**src/rtl/cmsdk_gpio_in_filter.sv**
```systemverilog
// GPIO input conditioning: per-pin pad synchroniser plus programmable run-length debounce feeding PORTIN.
// Define GPIO_IN_FILTER_EDGE_EN to build the registered RISE/FALL edge-pulse outputs; otherwise they are tied low.
module cmsdk_gpio_in_filter #(
   parameter int          SYNC_STAGES = 2,
   parameter int          CNT_W       = 8,
   parameter logic [15:0] RESET_VAL   = 16'h0000
) (
   input  logic             HCLK,
   input  logic             HRESET,
   input  logic [15:0]      PADIN,
   input  logic [15:0]      FILTEN,
   input  logic [CNT_W-1:0] DBLIMIT,
   output logic [15:0]      PORTIN_F,
   output logic [15:0]      RISE,
   output logic [15:0]      FALL
);

   localparam logic [CNT_W-1:0] CNT_ONE = {{(CNT_W-1){1'b0}}, 1'b1};

   logic [15:0]      sync_q [SYNC_STAGES];
   logic [15:0]      sync_s;
   logic [15:0]      portin_q, portin_d;
   logic [CNT_W-1:0] cnt_q [16];
   logic [CNT_W-1:0] cnt_d [16];
   logic [CNT_W-1:0] lim_m1;

   // Plain flop chain; nothing may be inserted between stages.
   always_ff @(posedge HCLK or posedge HRESET) begin
      if (HRESET) begin
         for (int k = 0; k < SYNC_STAGES; k++) begin
            sync_q[k] <= RESET_VAL;
         end
      end else begin
         sync_q[0] <= PADIN;
         for (int k = 1; k < SYNC_STAGES; k++) begin
            sync_q[k] <= sync_q[k-1];
         end
      end
   end

   assign sync_s = sync_q[SYNC_STAGES-1];

   // DBLIMIT of zero is treated as a run length of one.
   assign lim_m1 = (DBLIMIT == '0) ? '0 : (DBLIMIT - CNT_ONE);

   always_comb begin
      portin_d = portin_q;
      for (int i = 0; i < 16; i++) begin
         cnt_d[i] = '0;
         if (!FILTEN[i]) begin
            portin_d[i] = sync_s[i];
         end else if (sync_s[i] != portin_q[i]) begin
            if (cnt_q[i] >= lim_m1) begin
               portin_d[i] = sync_s[i];
            end else begin
               cnt_d[i] = cnt_q[i] + CNT_ONE;
            end
         end
      end
   end

   always_ff @(posedge HCLK or posedge HRESET) begin
      if (HRESET) begin
         portin_q <= RESET_VAL;
         for (int i = 0; i < 16; i++) begin
            cnt_q[i] <= '0;
         end
      end else begin
         portin_q <= portin_d;
         cnt_q    <= cnt_d;
      end
   end

   assign PORTIN_F = portin_q;

`ifdef GPIO_IN_FILTER_EDGE_EN
   logic [15:0] rise_q, fall_q;

   // Pulses are registered alongside the PORTIN_F update so they align with the new value.
   always_ff @(posedge HCLK or posedge HRESET) begin
      if (HRESET) begin
         rise_q <= '0;
         fall_q <= '0;
      end else begin
         rise_q <= portin_d & ~portin_q;
         fall_q <= ~portin_d & portin_q;
      end
   end

   assign RISE = rise_q;
   assign FALL = fall_q;
`else
   assign RISE = 16'h0000;
   assign FALL = 16'h0000;
`endif

endmodule

```
**config.mk**
```make
export PLATFORM = asap7
export DESIGN_NAME = cmsdk_gpio_in_filter
export DESIGN_NICKNAME = d
export VERILOG_FILES = /design/src/rtl/cmsdk_gpio_in_filter.sv
export SDC_FILE = /design/constraint.sdc
export NUM_CORES = 1
export LEC_CHECK = 0
export ABC_CLOCK_PERIOD_IN_PS = 645
export BUFFER_PORTS_ARGS = -buffer_cell BUFx2_ASAP7_75t_R
export CAP_MARGIN = 20
export CORE_ASPECT_RATIO = 1.75
export CORE_UTILIZATION = 40
export CORNER = TC
export CTS_CLUSTER_SIZE = 12
export DETAILED_ROUTE_END_ITERATION = 6
export PLACE_DENSITY = 0.65
export SLEW_MARGIN = 10
export SYNTH_ARGS = -nofsm -noshare
export SYNTH_HDL_FRONTEND = slang
export SYNTH_SLANG_ARGS = --single-unit
export TNS_END_PERCENT = 10
```
**constraint.sdc**
```tcl
# times in ps, capacitances in fF
create_clock -name HCLK -period 645 [get_ports HCLK]
set_clock_uncertainty 15 [all_clocks]
set_input_delay 64.5 -clock HCLK [delete_from_list [all_inputs] [get_ports HCLK]]
set_output_delay 64.5 -clock HCLK [all_outputs]
set_load 1 [all_outputs]
```
**asap7_excerpts/config.mk**
```make
# Some lines of asap7/config.mk
# The design's config.mk overrides what is set with ?=.
export DONT_USE_CELLS          = *x1p*_ASAP7* *xp*_ASAP7*
export DONT_USE_CELLS          += SDF* ICG*
export IO_PLACER_H             ?= M4
export IO_PLACER_V             ?= M5
export PLACE_DENSITY ?= 0.60
export MIN_ROUTING_LAYER       ?= M2
export MIN_CLK_ROUTING_LAYER   ?= M4
export MAX_ROUTING_LAYER       ?= M7
```
**asap7_excerpts/tech.lef**
```lef
# Some lines of asap7/lef/asap7_tech_1x_201209.lef
LAYER M1
  TYPE ROUTING ;
  DIRECTION VERTICAL ;
  PITCH 0.036 ;
  WIDTH 0.018 ;
END M1
LAYER M2
  TYPE ROUTING ;
  DIRECTION HORIZONTAL ;
  WIDTH 0.018 ;
  PITCH 0.045 0.036 ;
END M2
LAYER M3
  TYPE ROUTING ;
  DIRECTION VERTICAL ;
  PITCH 0.036 ;
  WIDTH 0.018 ;
END M3
LAYER M4
  TYPE ROUTING ;
  DIRECTION HORIZONTAL ;
  PITCH 0.048 ;
  WIDTH 0.024 ;
END M4
LAYER M5
  TYPE ROUTING ;
  DIRECTION VERTICAL ;
  PITCH 0.048 ;
  WIDTH 0.024 ;
END M5
LAYER M6
  TYPE ROUTING ;
  DIRECTION HORIZONTAL ;
  PITCH 0.064 ;
  WIDTH 0.032 ;
END M6
LAYER M7
  TYPE ROUTING ;
  DIRECTION VERTICAL ;
  PITCH 0.064 ;
  WIDTH 0.032 ;
  TYPE ROUTING ;
  DIRECTION VERTICAL ;
END M7
# Some lines of asap7/lef/asap7sc7p5t_28_R_1x_220121a.lef
SITE asap7sc7p5t
  CLASS CORE ;
  SIZE 0.054 BY 0.270 ;
END asap7sc7p5t
```
**asap7_excerpts/setRC.tcl**
```tcl
# Some lines of asap7/setRC.tcl
# Resistance in kohm and capacitance in fF, per um of wire. Final timing uses extracted values instead.
set_layer_rc -layer M2 -resistance 4.62311E-02 -capacitance 1.84542E-01
set_layer_rc -layer M3 -resistance 3.63251E-02 -capacitance 1.53955E-01
set_layer_rc -layer M4 -resistance 2.03083E-02 -capacitance 1.89434E-01
set_layer_rc -layer M5 -resistance 1.93005E-02 -capacitance 1.71593E-01
set_layer_rc -layer M6 -resistance 1.18619E-02 -capacitance 1.76146E-01
set_layer_rc -layer M7 -resistance 1.25311E-02 -capacitance 1.47030E-01
set_wire_rc -signal -resistance 3.23151E-02 -capacitance 1.73323E-01
set_wire_rc -clock -resistance 5.13971E-02 -capacitance 1.44549E-01
```
**asap7_excerpts/cells.lib**
```liberty
/* Parts of the Liberty data used for synthesis and timing (excerpt, values as in the source).
   Cells: for some kinds of gate, the type with the most total area after synthesis. Some cells of
   the worst setup path after synthesis are included. Some of that path's arcs have their delay
   table, with only the index points near the path's slews and loads. Units and nominal conditions,
   the same in each file, are given once. Other cells, attributes and tables are omitted. */
/* asap7/lib/NLDM/asap7sc7p5t_INVBUF_RVT_TT_nldm_220122.lib.gz */
library (asap7sc7p5t_INVBUF_RVT_TT_nldm_211120) {
  delay_model : table_lookup;
  capacitive_load_unit (1,ff);
  leakage_power_unit : "1pW";
  time_unit : "1ps";
  voltage_unit : "1V";
  nom_temperature : 25;
  nom_voltage : 0.7;
  operating_conditions (PVT_0P7V_25C) {
    process : 1;
    temperature : 25;
    voltage : 0.7;
  }
  lu_table_template (delay_template_7x7_x1) {
    variable_1 : input_net_transition;
    variable_2 : total_output_net_capacitance;
  }
  cell (BUFx2_ASAP7_75t_R) {
    area : 0.0729;
    leakage_power () {
      value : 136.426;
    }
    pin (Y) {
      direction : output;
      function : "A";
    }
    pin (A) {
      direction : input;
      capacitance : 0.534279;
      rise_capacitance : 0.534279;
      fall_capacitance : 0.53423;
    }
  }
  cell (BUFx4f_ASAP7_75t_R) {
    area : 0.11664;
    pin (Y) {
      direction : output;
      function : "A";
      timing () {
        related_pin : "A";
        timing_sense : positive_unate;
        timing_type : combinational;
        cell_fall (delay_template_7x7_x1) {
          index_1 ("5, 10");
          index_2 ("2.88, 5.76, 11.52");
          values ( \
            "17.5583, 20.5875, 25.786", \
            "19.3682, 22.2991, 27.5197" \
          );
        }
      }
    }
    pin (A) {
      direction : input;
      capacitance : 1.00419;
      rise_capacitance : 1.00419;
      fall_capacitance : 1.00375;
    }
  }
}
/* asap7/lib/NLDM/asap7sc7p5t_OA_RVT_TT_nldm_211120.lib.gz */
library (asap7sc7p5t_OA_RVT_TT_nldm_211120) {
  lu_table_template (delay_template_7x7_x1) {
    variable_1 : input_net_transition;
    variable_2 : total_output_net_capacitance;
  }
  cell (OA211x2_ASAP7_75t_R) {
    area : 0.11664;
    pin (Y) {
      direction : output;
      function : "(A1 * B * C) + (A2 * B * C)";
      timing () {
        related_pin : "A2";
        timing_sense : positive_unate;
        timing_type : combinational;
        cell_fall (delay_template_7x7_x1) {
          index_1 ("5, 10, 20, 40");
          index_2 ("1.44, 2.88, 5.76");
          values ( \
            "31.5578, 35.5282, 41.8861", \
            "32.887, 36.8456, 43.1907", \
            "35.7935, 39.7477, 46.1009", \
            "42.454, 46.3592, 52.7151" \
          );
        }
      }
    }
    pin (A1) {
      direction : input;
      capacitance : 0.488092;
      rise_capacitance : 0.483123;
      fall_capacitance : 0.488092;
    }
    pin (A2) {
      direction : input;
      capacitance : 0.516908;
      rise_capacitance : 0.516651;
      fall_capacitance : 0.516908;
    }
    pin (B) {
      direction : input;
      capacitance : 0.393812;
      rise_capacitance : 0.393812;
      fall_capacitance : 0.387549;
    }
    pin (C) {
      direction : input;
      capacitance : 0.404454;
      rise_capacitance : 0.404454;
      fall_capacitance : 0.395856;
    }
  }
}
/* asap7/lib/NLDM/asap7sc7p5t_SEQ_RVT_TT_nldm_220123.lib */
library (asap7sc7p5t_SEQ_RVT_TT_nldm_220123) {
  cell (DFFASRHQNx1_ASAP7_75t_R) {
    area : 0.37908;
    leakage_power () {
      value : 288.555;
    }
    pin (QN) {
      direction : output;
      function : "IQN";
    }
    pin (CLK) {
      direction : input;
      capacitance : 0.462899;
      rise_capacitance : 0.462899;
      fall_capacitance : 0.461096;
    }
    pin (D) {
      direction : input;
      capacitance : 0.561679;
      rise_capacitance : 0.561679;
      fall_capacitance : 0.558755;
    }
    pin (RESETN) {
      direction : input;
      capacitance : 0.73979;
      rise_capacitance : 0.73979;
      fall_capacitance : 0.737324;
    }
    pin (SETN) {
      direction : input;
      capacitance : 1.07945;
      rise_capacitance : 1.07724;
      fall_capacitance : 1.07945;
    }
    ff (IQN,IQNN) {
      clear : "!SETN";
      clocked_on : "CLK";
      next_state : "!D";
      preset : "!RESETN";
    }
  }
}
/* asap7/lib/NLDM/asap7sc7p5t_SIMPLE_RVT_TT_nldm_211120.lib.gz */
library (asap7sc7p5t_SIMPLE_RVT_TT_nldm_211120) {
  lu_table_template (delay_template_7x7_x1) {
    variable_1 : input_net_transition;
    variable_2 : total_output_net_capacitance;
  }
  cell (AND3x1_ASAP7_75t_R) {
    area : 0.08748;
    leakage_power () {
      value : 100.76;
    }
    pin (Y) {
      direction : output;
      function : "(A * B * C)";
    }
    pin (A) {
      direction : input;
      capacitance : 0.589755;
      rise_capacitance : 0.589102;
      fall_capacitance : 0.589755;
    }
    pin (B) {
      direction : input;
      capacitance : 0.553015;
      rise_capacitance : 0.553015;
      fall_capacitance : 0.541101;
    }
    pin (C) {
      direction : input;
      capacitance : 0.55229;
      rise_capacitance : 0.55229;
      fall_capacitance : 0.539277;
    }
  }
  cell (AND3x2_ASAP7_75t_R) {
    area : 0.10206;
    pin (Y) {
      direction : output;
      function : "(A * B * C)";
      timing () {
        related_pin : "B";
        timing_sense : positive_unate;
        timing_type : combinational;
        cell_rise (delay_template_7x7_x1) {
          index_1 ("10, 20, 40, 80");
          index_2 ("1.44, 2.88, 5.76");
          values ( \
            "29.0595, 33.2905, 40.3121", \
            "31.3807, 35.5937, 42.6091", \
            "35.785, 40.0174, 47.0362", \
            "42.7308, 47.1305, 54.3106" \
          );
        }
      }
    }
    pin (A) {
      direction : input;
      capacitance : 0.590458;
      rise_capacitance : 0.589166;
      fall_capacitance : 0.590458;
    }
    pin (B) {
      direction : input;
      capacitance : 0.550805;
      rise_capacitance : 0.550805;
      fall_capacitance : 0.539369;
    }
    pin (C) {
      direction : input;
      capacitance : 0.584114;
      rise_capacitance : 0.584114;
      fall_capacitance : 0.571866;
    }
  }
  cell (NAND2x1_ASAP7_75t_R) {
    area : 0.08748;
    leakage_power () {
      value : 91.2355;
    }
    pin (Y) {
      direction : output;
      function : "(!A) + (!B)";
    }
    pin (A) {
      direction : input;
      capacitance : 0.990183;
      rise_capacitance : 0.990183;
      fall_capacitance : 0.953971;
    }
    pin (B) {
      direction : input;
      capacitance : 0.990331;
      rise_capacitance : 0.988843;
      fall_capacitance : 0.990331;
    }
  }
  cell (NOR3x2_ASAP7_75t_R) {
    area : 0.2916;
    pin (Y) {
      direction : output;
      function : "(!A * !B * !C)";
      timing () {
        related_pin : "A";
        timing_sense : negative_unate;
        timing_type : combinational;
        cell_rise (delay_template_7x7_x1) {
          index_1 ("20, 40, 80");
          index_2 ("2.88, 5.76");
          values ( \
            "16.7221, 22.5964", \
            "20.843, 28.2476", \
            "26.3064, 35.9364" \
          );
        }
      }
    }
    pin (A) {
      direction : input;
      capacitance : 2.66285;
      rise_capacitance : 2.66285;
      fall_capacitance : 2.65501;
    }
    pin (B) {
      direction : input;
      capacitance : 2.60414;
      rise_capacitance : 2.50222;
      fall_capacitance : 2.60414;
    }
    pin (C) {
      direction : input;
      capacitance : 2.40228;
      rise_capacitance : 2.28919;
      fall_capacitance : 2.40228;
    }
  }
  cell (OR2x2_ASAP7_75t_R) {
    area : 0.08748;
    pin (Y) {
      direction : output;
      function : "(A) + (B)";
      timing () {
        related_pin : "B";
        timing_sense : positive_unate;
        timing_type : combinational;
        cell_fall (delay_template_7x7_x1) {
          index_1 ("10, 20, 40");
          index_2 ("1.44, 2.88, 5.76");
          values ( \
            "24.0987, 27.5225, 33.2169", \
            "27.3217, 30.7461, 36.4453", \
            "33.2661, 36.7419, 42.4701" \
          );
        }
      }
    }
    pin (A) {
      direction : input;
      capacitance : 0.506717;
      rise_capacitance : 0.495458;
      fall_capacitance : 0.506717;
    }
    pin (B) {
      direction : input;
      capacitance : 0.520764;
      rise_capacitance : 0.520764;
      fall_capacitance : 0.519559;
    }
  }
  cell (OR3x1_ASAP7_75t_R) {
    area : 0.08748;
    leakage_power () {
      value : 98.7865;
    }
    pin (Y) {
      direction : output;
      function : "(A) + (B) + (C)";
    }
    pin (A) {
      direction : input;
      capacitance : 0.591509;
      rise_capacitance : 0.591509;
      fall_capacitance : 0.589412;
    }
    pin (B) {
      direction : input;
      capacitance : 0.553062;
      rise_capacitance : 0.541743;
      fall_capacitance : 0.553062;
    }
    pin (C) {
      direction : input;
      capacitance : 0.553348;
      rise_capacitance : 0.540973;
      fall_capacitance : 0.553348;
    }
  }
  cell (OR4x1_ASAP7_75t_R) {
    area : 0.10206;
    pin (Y) {
      direction : output;
      function : "(A) + (B) + (C) + (D)";
      timing () {
        related_pin : "B";
        timing_sense : positive_unate;
        timing_type : combinational;
        cell_fall (delay_template_7x7_x1) {
          index_1 ("5, 10, 20");
          index_2 ("0.72, 1.44");
          values ( \
            "34.338, 38.4063", \
            "35.3552, 39.434", \
            "37.5363, 41.6042" \
          );
        }
      }
    }
    pin (A) {
      direction : input;
      capacitance : 0.596175;
      rise_capacitance : 0.596175;
      fall_capacitance : 0.592498;
    }
    pin (B) {
      direction : input;
      capacitance : 0.551855;
      rise_capacitance : 0.541074;
      fall_capacitance : 0.551855;
    }
    pin (C) {
      direction : input;
      capacitance : 0.547777;
      rise_capacitance : 0.537029;
      fall_capacitance : 0.547777;
    }
    pin (D) {
      direction : input;
      capacitance : 0.567232;
      rise_capacitance : 0.554792;
      fall_capacitance : 0.567232;
    }
  }
}
```
# [Word-level counts from Yosys, hierarchy flattened]
# Index checks and enable logic that the tools add are counted.
[word_totals] wordCells=229 reg_bits=176 out_inout_bits=48 inputBits=42
[op_classes] add_sub_neg=17 reduce_logical=17 n_mux=97 magnitude_cmp=16 n_eq_ne=48
[op_table] operator="2-to-1 mux 8 bit" count=49
[op_table] operator="adder 8 x 1 -> 8 bit, second input constant" count=16
[op_table] operator="greater-or-equal comparator 8 bit" count=16
[op_table] operator="inequality test 2 x 1 -> 1 bit, second input constant" count=32
[op_table] operator="2-to-1 mux 1 bit" count=48
[op_table] operator="AND reduction 2 bit" count=16
[op_table] operator="inequality test 1 bit" count=16
[op_table] operator="zero test 8 bit" count=1
[op_table] operator="subtractor 8 x 1 -> 8 bit, second input constant" count=1

# [Logic depth before layout (Yosys ltp)]
[logic_depth] ltp_word=6 mapped_depth=12

# [Worst setup path before layout]
# OpenSTA, ideal clock, no wires.
[synth_path] path_type="input-to-reg" start="input DBLIMIT[5]" end="register cnt_q[98] (netlist name)" stages=11 setup_time_ps=19.9 setup_slack_ps=232.6 arrival_ps=377.5 path_cell_list="BUFx4f -> OR4x1 -> BUFx6f -> OR2x2 -> BUFx6f -> BUFx6f -> OA211x2 -> OA33x2 -> OA211x2 -> NOR3x2 -> AND3x2"
[synth_lines] element="start, declared" line="12" text="input logic [CNT_W-1:0] DBLIMIT,"
[synth_lines] element="end signal, assigned" line="70" text="cnt_q <= cnt_d;"
[synth_lines] element="end, declared" line="23" text="logic [CNT_W-1:0] cnt_q [16];"

# [The excerpt's cells in the synthesized netlist]
[synth_cell_usage] lib_cell="DFFASRHQNx1" count=176 area_um2=66.718
[synth_cell_usage] lib_cell="AND3x1" count=133 area_um2=11.635
[synth_cell_usage] lib_cell="OR3x1" count=104 area_um2=9.098
[synth_cell_usage] lib_cell="BUFx2" count=122 area_um2=8.894
[synth_cell_usage] lib_cell="NAND2x1" count=81 area_um2=7.086
[synth_cell_usage] lib_cell="OR4x1" count=56 area_um2=5.715
[synth_cell_usage] lib_cell="OA211x2" count=45 area_um2=5.249
[synth_cell_usage] lib_cell="OR2x2" count=60 area_um2=5.249
[synth_cell_usage] lib_cell="AND3x2" count=24 area_um2=2.449
[synth_cell_usage] lib_cell="BUFx4f" count=4 area_um2=0.467
[synth_cell_usage] lib_cell="NOR3x2" count=1 area_um2=0.292
[synth_cell_usage] lib_cell="other types (32)" count=677 area_um2=71.865
[synth_cell_usage] lib_cell="total" count=1483 area_um2=194.716

# [Slew, load and delay along the worst setup path after synthesis]
# OpenSTA, ideal clock, no wires.
[synth_path_start] path_type="input-to-reg" port_arrival_ps=64.5
[synth_path_arcs] lib_cell="BUFx4f" arc="A->Y" edges="fall->fall" input_slew_ps=0.0 output_load_fF=5.17 cell_delay_ps=18.2
[synth_path_arcs] lib_cell="OR4x1" arc="B->Y" edges="fall->fall" input_slew_ps=13.3 output_load_fF=1.20 cell_delay_ps=38.8
[synth_path_arcs] lib_cell="BUFx6f" arc="A->Y" edges="fall->fall" input_slew_ps=17.5 output_load_fF=7.22 cell_delay_ps=23.5
[synth_path_arcs] lib_cell="OR2x2" arc="B->Y" edges="fall->fall" input_slew_ps=13.0 output_load_fF=1.20 cell_delay_ps=24.5
[synth_path_arcs] lib_cell="BUFx6f" arc="A->Y" edges="fall->fall" input_slew_ps=10.7 output_load_fF=5.53 cell_delay_ps=20.0
[synth_path_arcs] lib_cell="BUFx6f" arc="A->Y" edges="fall->fall" input_slew_ps=11.0 output_load_fF=4.85 cell_delay_ps=19.6
[synth_path_arcs] lib_cell="OA211x2" arc="C->Y" edges="fall->fall" input_slew_ps=10.2 output_load_fF=0.52 cell_delay_ps=36.1
[synth_path_arcs] lib_cell="OA33x2" arc="A1->Y" edges="fall->fall" input_slew_ps=12.4 output_load_fF=0.52 cell_delay_ps=39.8
[synth_path_arcs] lib_cell="OA211x2" arc="A2->Y" edges="fall->fall" input_slew_ps=13.6 output_load_fF=4.31 cell_delay_ps=41.0
[synth_path_arcs] lib_cell="NOR3x2" arc="A->Y" edges="fall->rise" input_slew_ps=25.1 output_load_fF=4.15 cell_delay_ps=20.5
[synth_path_arcs] lib_cell="AND3x2" arc="B->Y" edges="rise->rise" input_slew_ps=29.1 output_load_fF=0.56 cell_delay_ps=30.8
[synth_capture] arrival_ps=377.5 t_required_ps=610.1 setup_slack_ps=232.6

==> flow_summary.ini <==
[yosys]
yosys_warnings = 1
async_reset_ff_share_pct = 100
synthXorXnorAreaFrac_pct = 6.43
netlist_area_um2 = 195
synth-main-ff-cell = DFFASRHQNx1
yosysSeqAreaShare_pct = 34.3
synth_cell_types = 43
synth_seq_cells = 176
netlist.area_leader.share_pct = 34.3
synth_simple_gate_area_share_pct = 31.7
ys_top_cells_by_area = DFFASRHQNx1 34%, AND3x1 6.0%, OR3x1 4.7%, BUFx2 4.6%, NAND2x1 3.6%
syn_area_per_cell_um2 = 0.131
synth_area_leader_cell = DFFASRHQNx1
synthAdderAreaFrac_pct = 0
synth-compound-area-share_pct = 19.1
synth_comb_area_leader = simple AND/OR/NAND/NOR gates
yosysMostFrequentCell = DFFASRHQNx1
synthCells = 1483
synthTopCellsByCount = 176 x DFFASRHQNx1, 133 x AND3x1, 122 x BUFx2, 109 x INVx1, 104 x OR3x1

[timing]
tns_ps = 0
tightestPinTransition_ps = 191
hold_slack_ps = 4.69
clock.fmax_mhz = 2180
layout_min_cycle_time_ps = 458
finalMaxSlewViolations = 0
fin_crit_sh_pct = 71.0
setup_viol = 0
final-hold-violation-count = 0
maxSlewHeadroom_pct = 40.3
grt_setup_unrepaired = no

[setup_path]
required_ps = 685
arrival_ps = 498
critPathTopFamily = simple AND/OR/NAND/NOR gates
max_stage_delay_ps = 68
cp_slowest_cell = OR4x1
crit_path_start_kind = input pin
worstPathCellList = BUFx2 -> OR4x1 -> BUFx3 -> OA21x2 -> OR2x2 -> AND4x1 -> OR3x1 -> AND3x2 -> AND3x1
path_buf_inv = 2
setup.worst_path.end_class = flop
critical_path_class = in -> reg
critPathMaxFanout = 20

[floorplanning]
core_um2 = 480
die_x_um = 18.7
pin_count = 90
die_area_um2 = 583
start_util_pct = 40.5
die_h_um = 31.2
row_count = 107

[cells_and_area]
fin_area_um2 = 216
nets = 1736
area_delta_synth_final_pct = 11.0
drive_gt1_share_pct = 31.6
n_fill_cell = 2513
num_antenna_cells = 0
stdcell_count = 1921

[power]
p_leak_nw = 161
p_per_area_mw_per_mm2 = 4050
peakVddDrop_mv = 2.55
total_power_w = 0.000875

[detailed_routing]
drt_iter0_markers = 457
avgRoutedWirePerCell_um = 2.54
dr.pass1.iters = 5
ant_nets = 0
avgViaCountPerCell = 8.03
postRouteWirelength_mm = 4.88
wl_m2_mm = 1.59
drc = 0
num_vias = 15400
wl_m3_mm = 2.62
route.m4.wl_um = 470

[clocking]
tritoncts.num_buffers = 17
clock-root-buffer = BUFx8
tritoncts = done
cts_sinks = 176
cts_setup_buffers = 0
htree_levels = 4
cts_buffer_depth = 2
insertion_delay_ps = 89
clk_pin_slew_worst_paths_ps = 15

[placed_design]
hpwl_mm = 3.43
place_congestion = 0.586
place_area_um2 = 205
dp.cells = 1837
portBuffers = 57

[run_status]
status = finished, final reports clean

[grt]
grt_pass1_wl_mm = 7.30
grt_usage_pct = 10.0
grt_pass1_vias = 13700
grt_max_degree = 77
overflow = 0

[run]
maxCapViolCount = 0

[worst_hold_path]
hold_path_class = in -> reg
tightest hold or removal path, delay by kind of cell:
kind                   cells  cell delay, ps
AO/OA/AOI/OAI              3              34
buffers and inverters      1              16
report_power, final:
group,internal [W],switching [W],leakage (nW)
Combinational,0.000113,0.000111,123
Sequential,0.000252,0.0000410,27.3
Clock,0.000213,0.000145,10.9
what timing repair did:
item	CTS	global route
hold buffers	50	1
resized for setup	0	0
hold endpoints to repair	43	16
cell usage in the layout (no fill, tap or decap), types with 7 or more instances in the layout:
cell type	Yosys	final
AND5x1	17	17
AO32x1	15	15
AO221x1	27	27
INVx1	109	108
OA33x2	8	8
NAND2x1	81	81
AND2x2	78	78
OR2x2	60	60
DFFASRHQNx1	176	176
OA22x2	7	7
BUFx3	14	23
TIEHIx1	1	176
OR3x1	104	104
OAI21x1	35	35
XOR2x2	37	37
AOI21x1	22	22
NAND3x1	14	14
AND3x2	24	24
TIELOx1	1	32
XNOR2x2	40	40
AND3x1	133	133
OA21x2	44	44
AO33x2	19	19
AND4x1	39	39
BUFx2	122	109
BUFx16f	0	16
OR5x1	15	15
NOR2x1	25	25
OR4x1	56	56
OA211x2	45	45
AO21x1	70	70
registers in the layout, indices dropped and copies added (netlist names):
name and cells:
cnt_q 128, PORTIN_F 16, sync_s 16, sync_q 16
metal layers:
metal	vias up	track usage (%)	part of all wire [%]
M5	0	2.96	3.9
M4	164	2.30	9.6
M2	8635	20.3	33
M1	5548	-	-
M3	1071	22.7	54
M6	0	0	0
M7	-	0.0476	0
layout make-up:
| class | instances | area, um2 | area share [%] |
|---|---|---|---|
| Multi-Input combinational cell | 1049 | 112 | 51.6 |
| Clock inverter | 9 | 0.875 | 0.405 |
| Tap cell | 214 | 6.24 | 2.89 |
| Timing Repair Buffer | 133 | 10.5 | 4.85 |
| Sequential cell | 176 | 66.7 | 30.9 |
| Tie cell | 208 | 9.10 | 4.21 |
| Inverter | 109 | 4.81 | 2.23 |
| Clock buffer | 23 | 6.31 | 2.92 |
final timing paths:
| path | start | to | slack (ps) | cells past startpoint |
|---|---|---|---|---|
| max in group asynchronous | HRESET | cnt_q[35] | 470 | 5 |
| max | DBLIMIT[2] | cnt_q[74] | 187 | 9 |
| min reg2reg | sync_q[17] | sync_s[1] | 24 | 1 |
| min | FILTEN[4] | PORTIN_F[4] | 5 | 4 |
| max reg2reg | cnt_q[99] | cnt_q[100] | 271 | 7 |
| min in group asynchronous | HRESET | sync_q[29] | 5 | 4 |
cells by family (layout without fill, tap and decap cells):
group / count (synthesis) / after routing
AO/OA/AOI/OAI: 316 / 316
AND/OR/NAND/NOR: 655 / 655
other: 2 / 208
flip-flops: 176 / 176
XOR/XNOR: 78 / 78
buffers and inverters: 256 / 274
per-stage QoR:
step	utilization, %	setup slack [ps]
after global placement	42.6	126
after global routing	45.0	183
after detailed placement	42.6	120
after CTS	44.9	201
final	45.0	187
after floorplan	-	85.3
No activity file was read; power rests on OpenSTA's default activity.
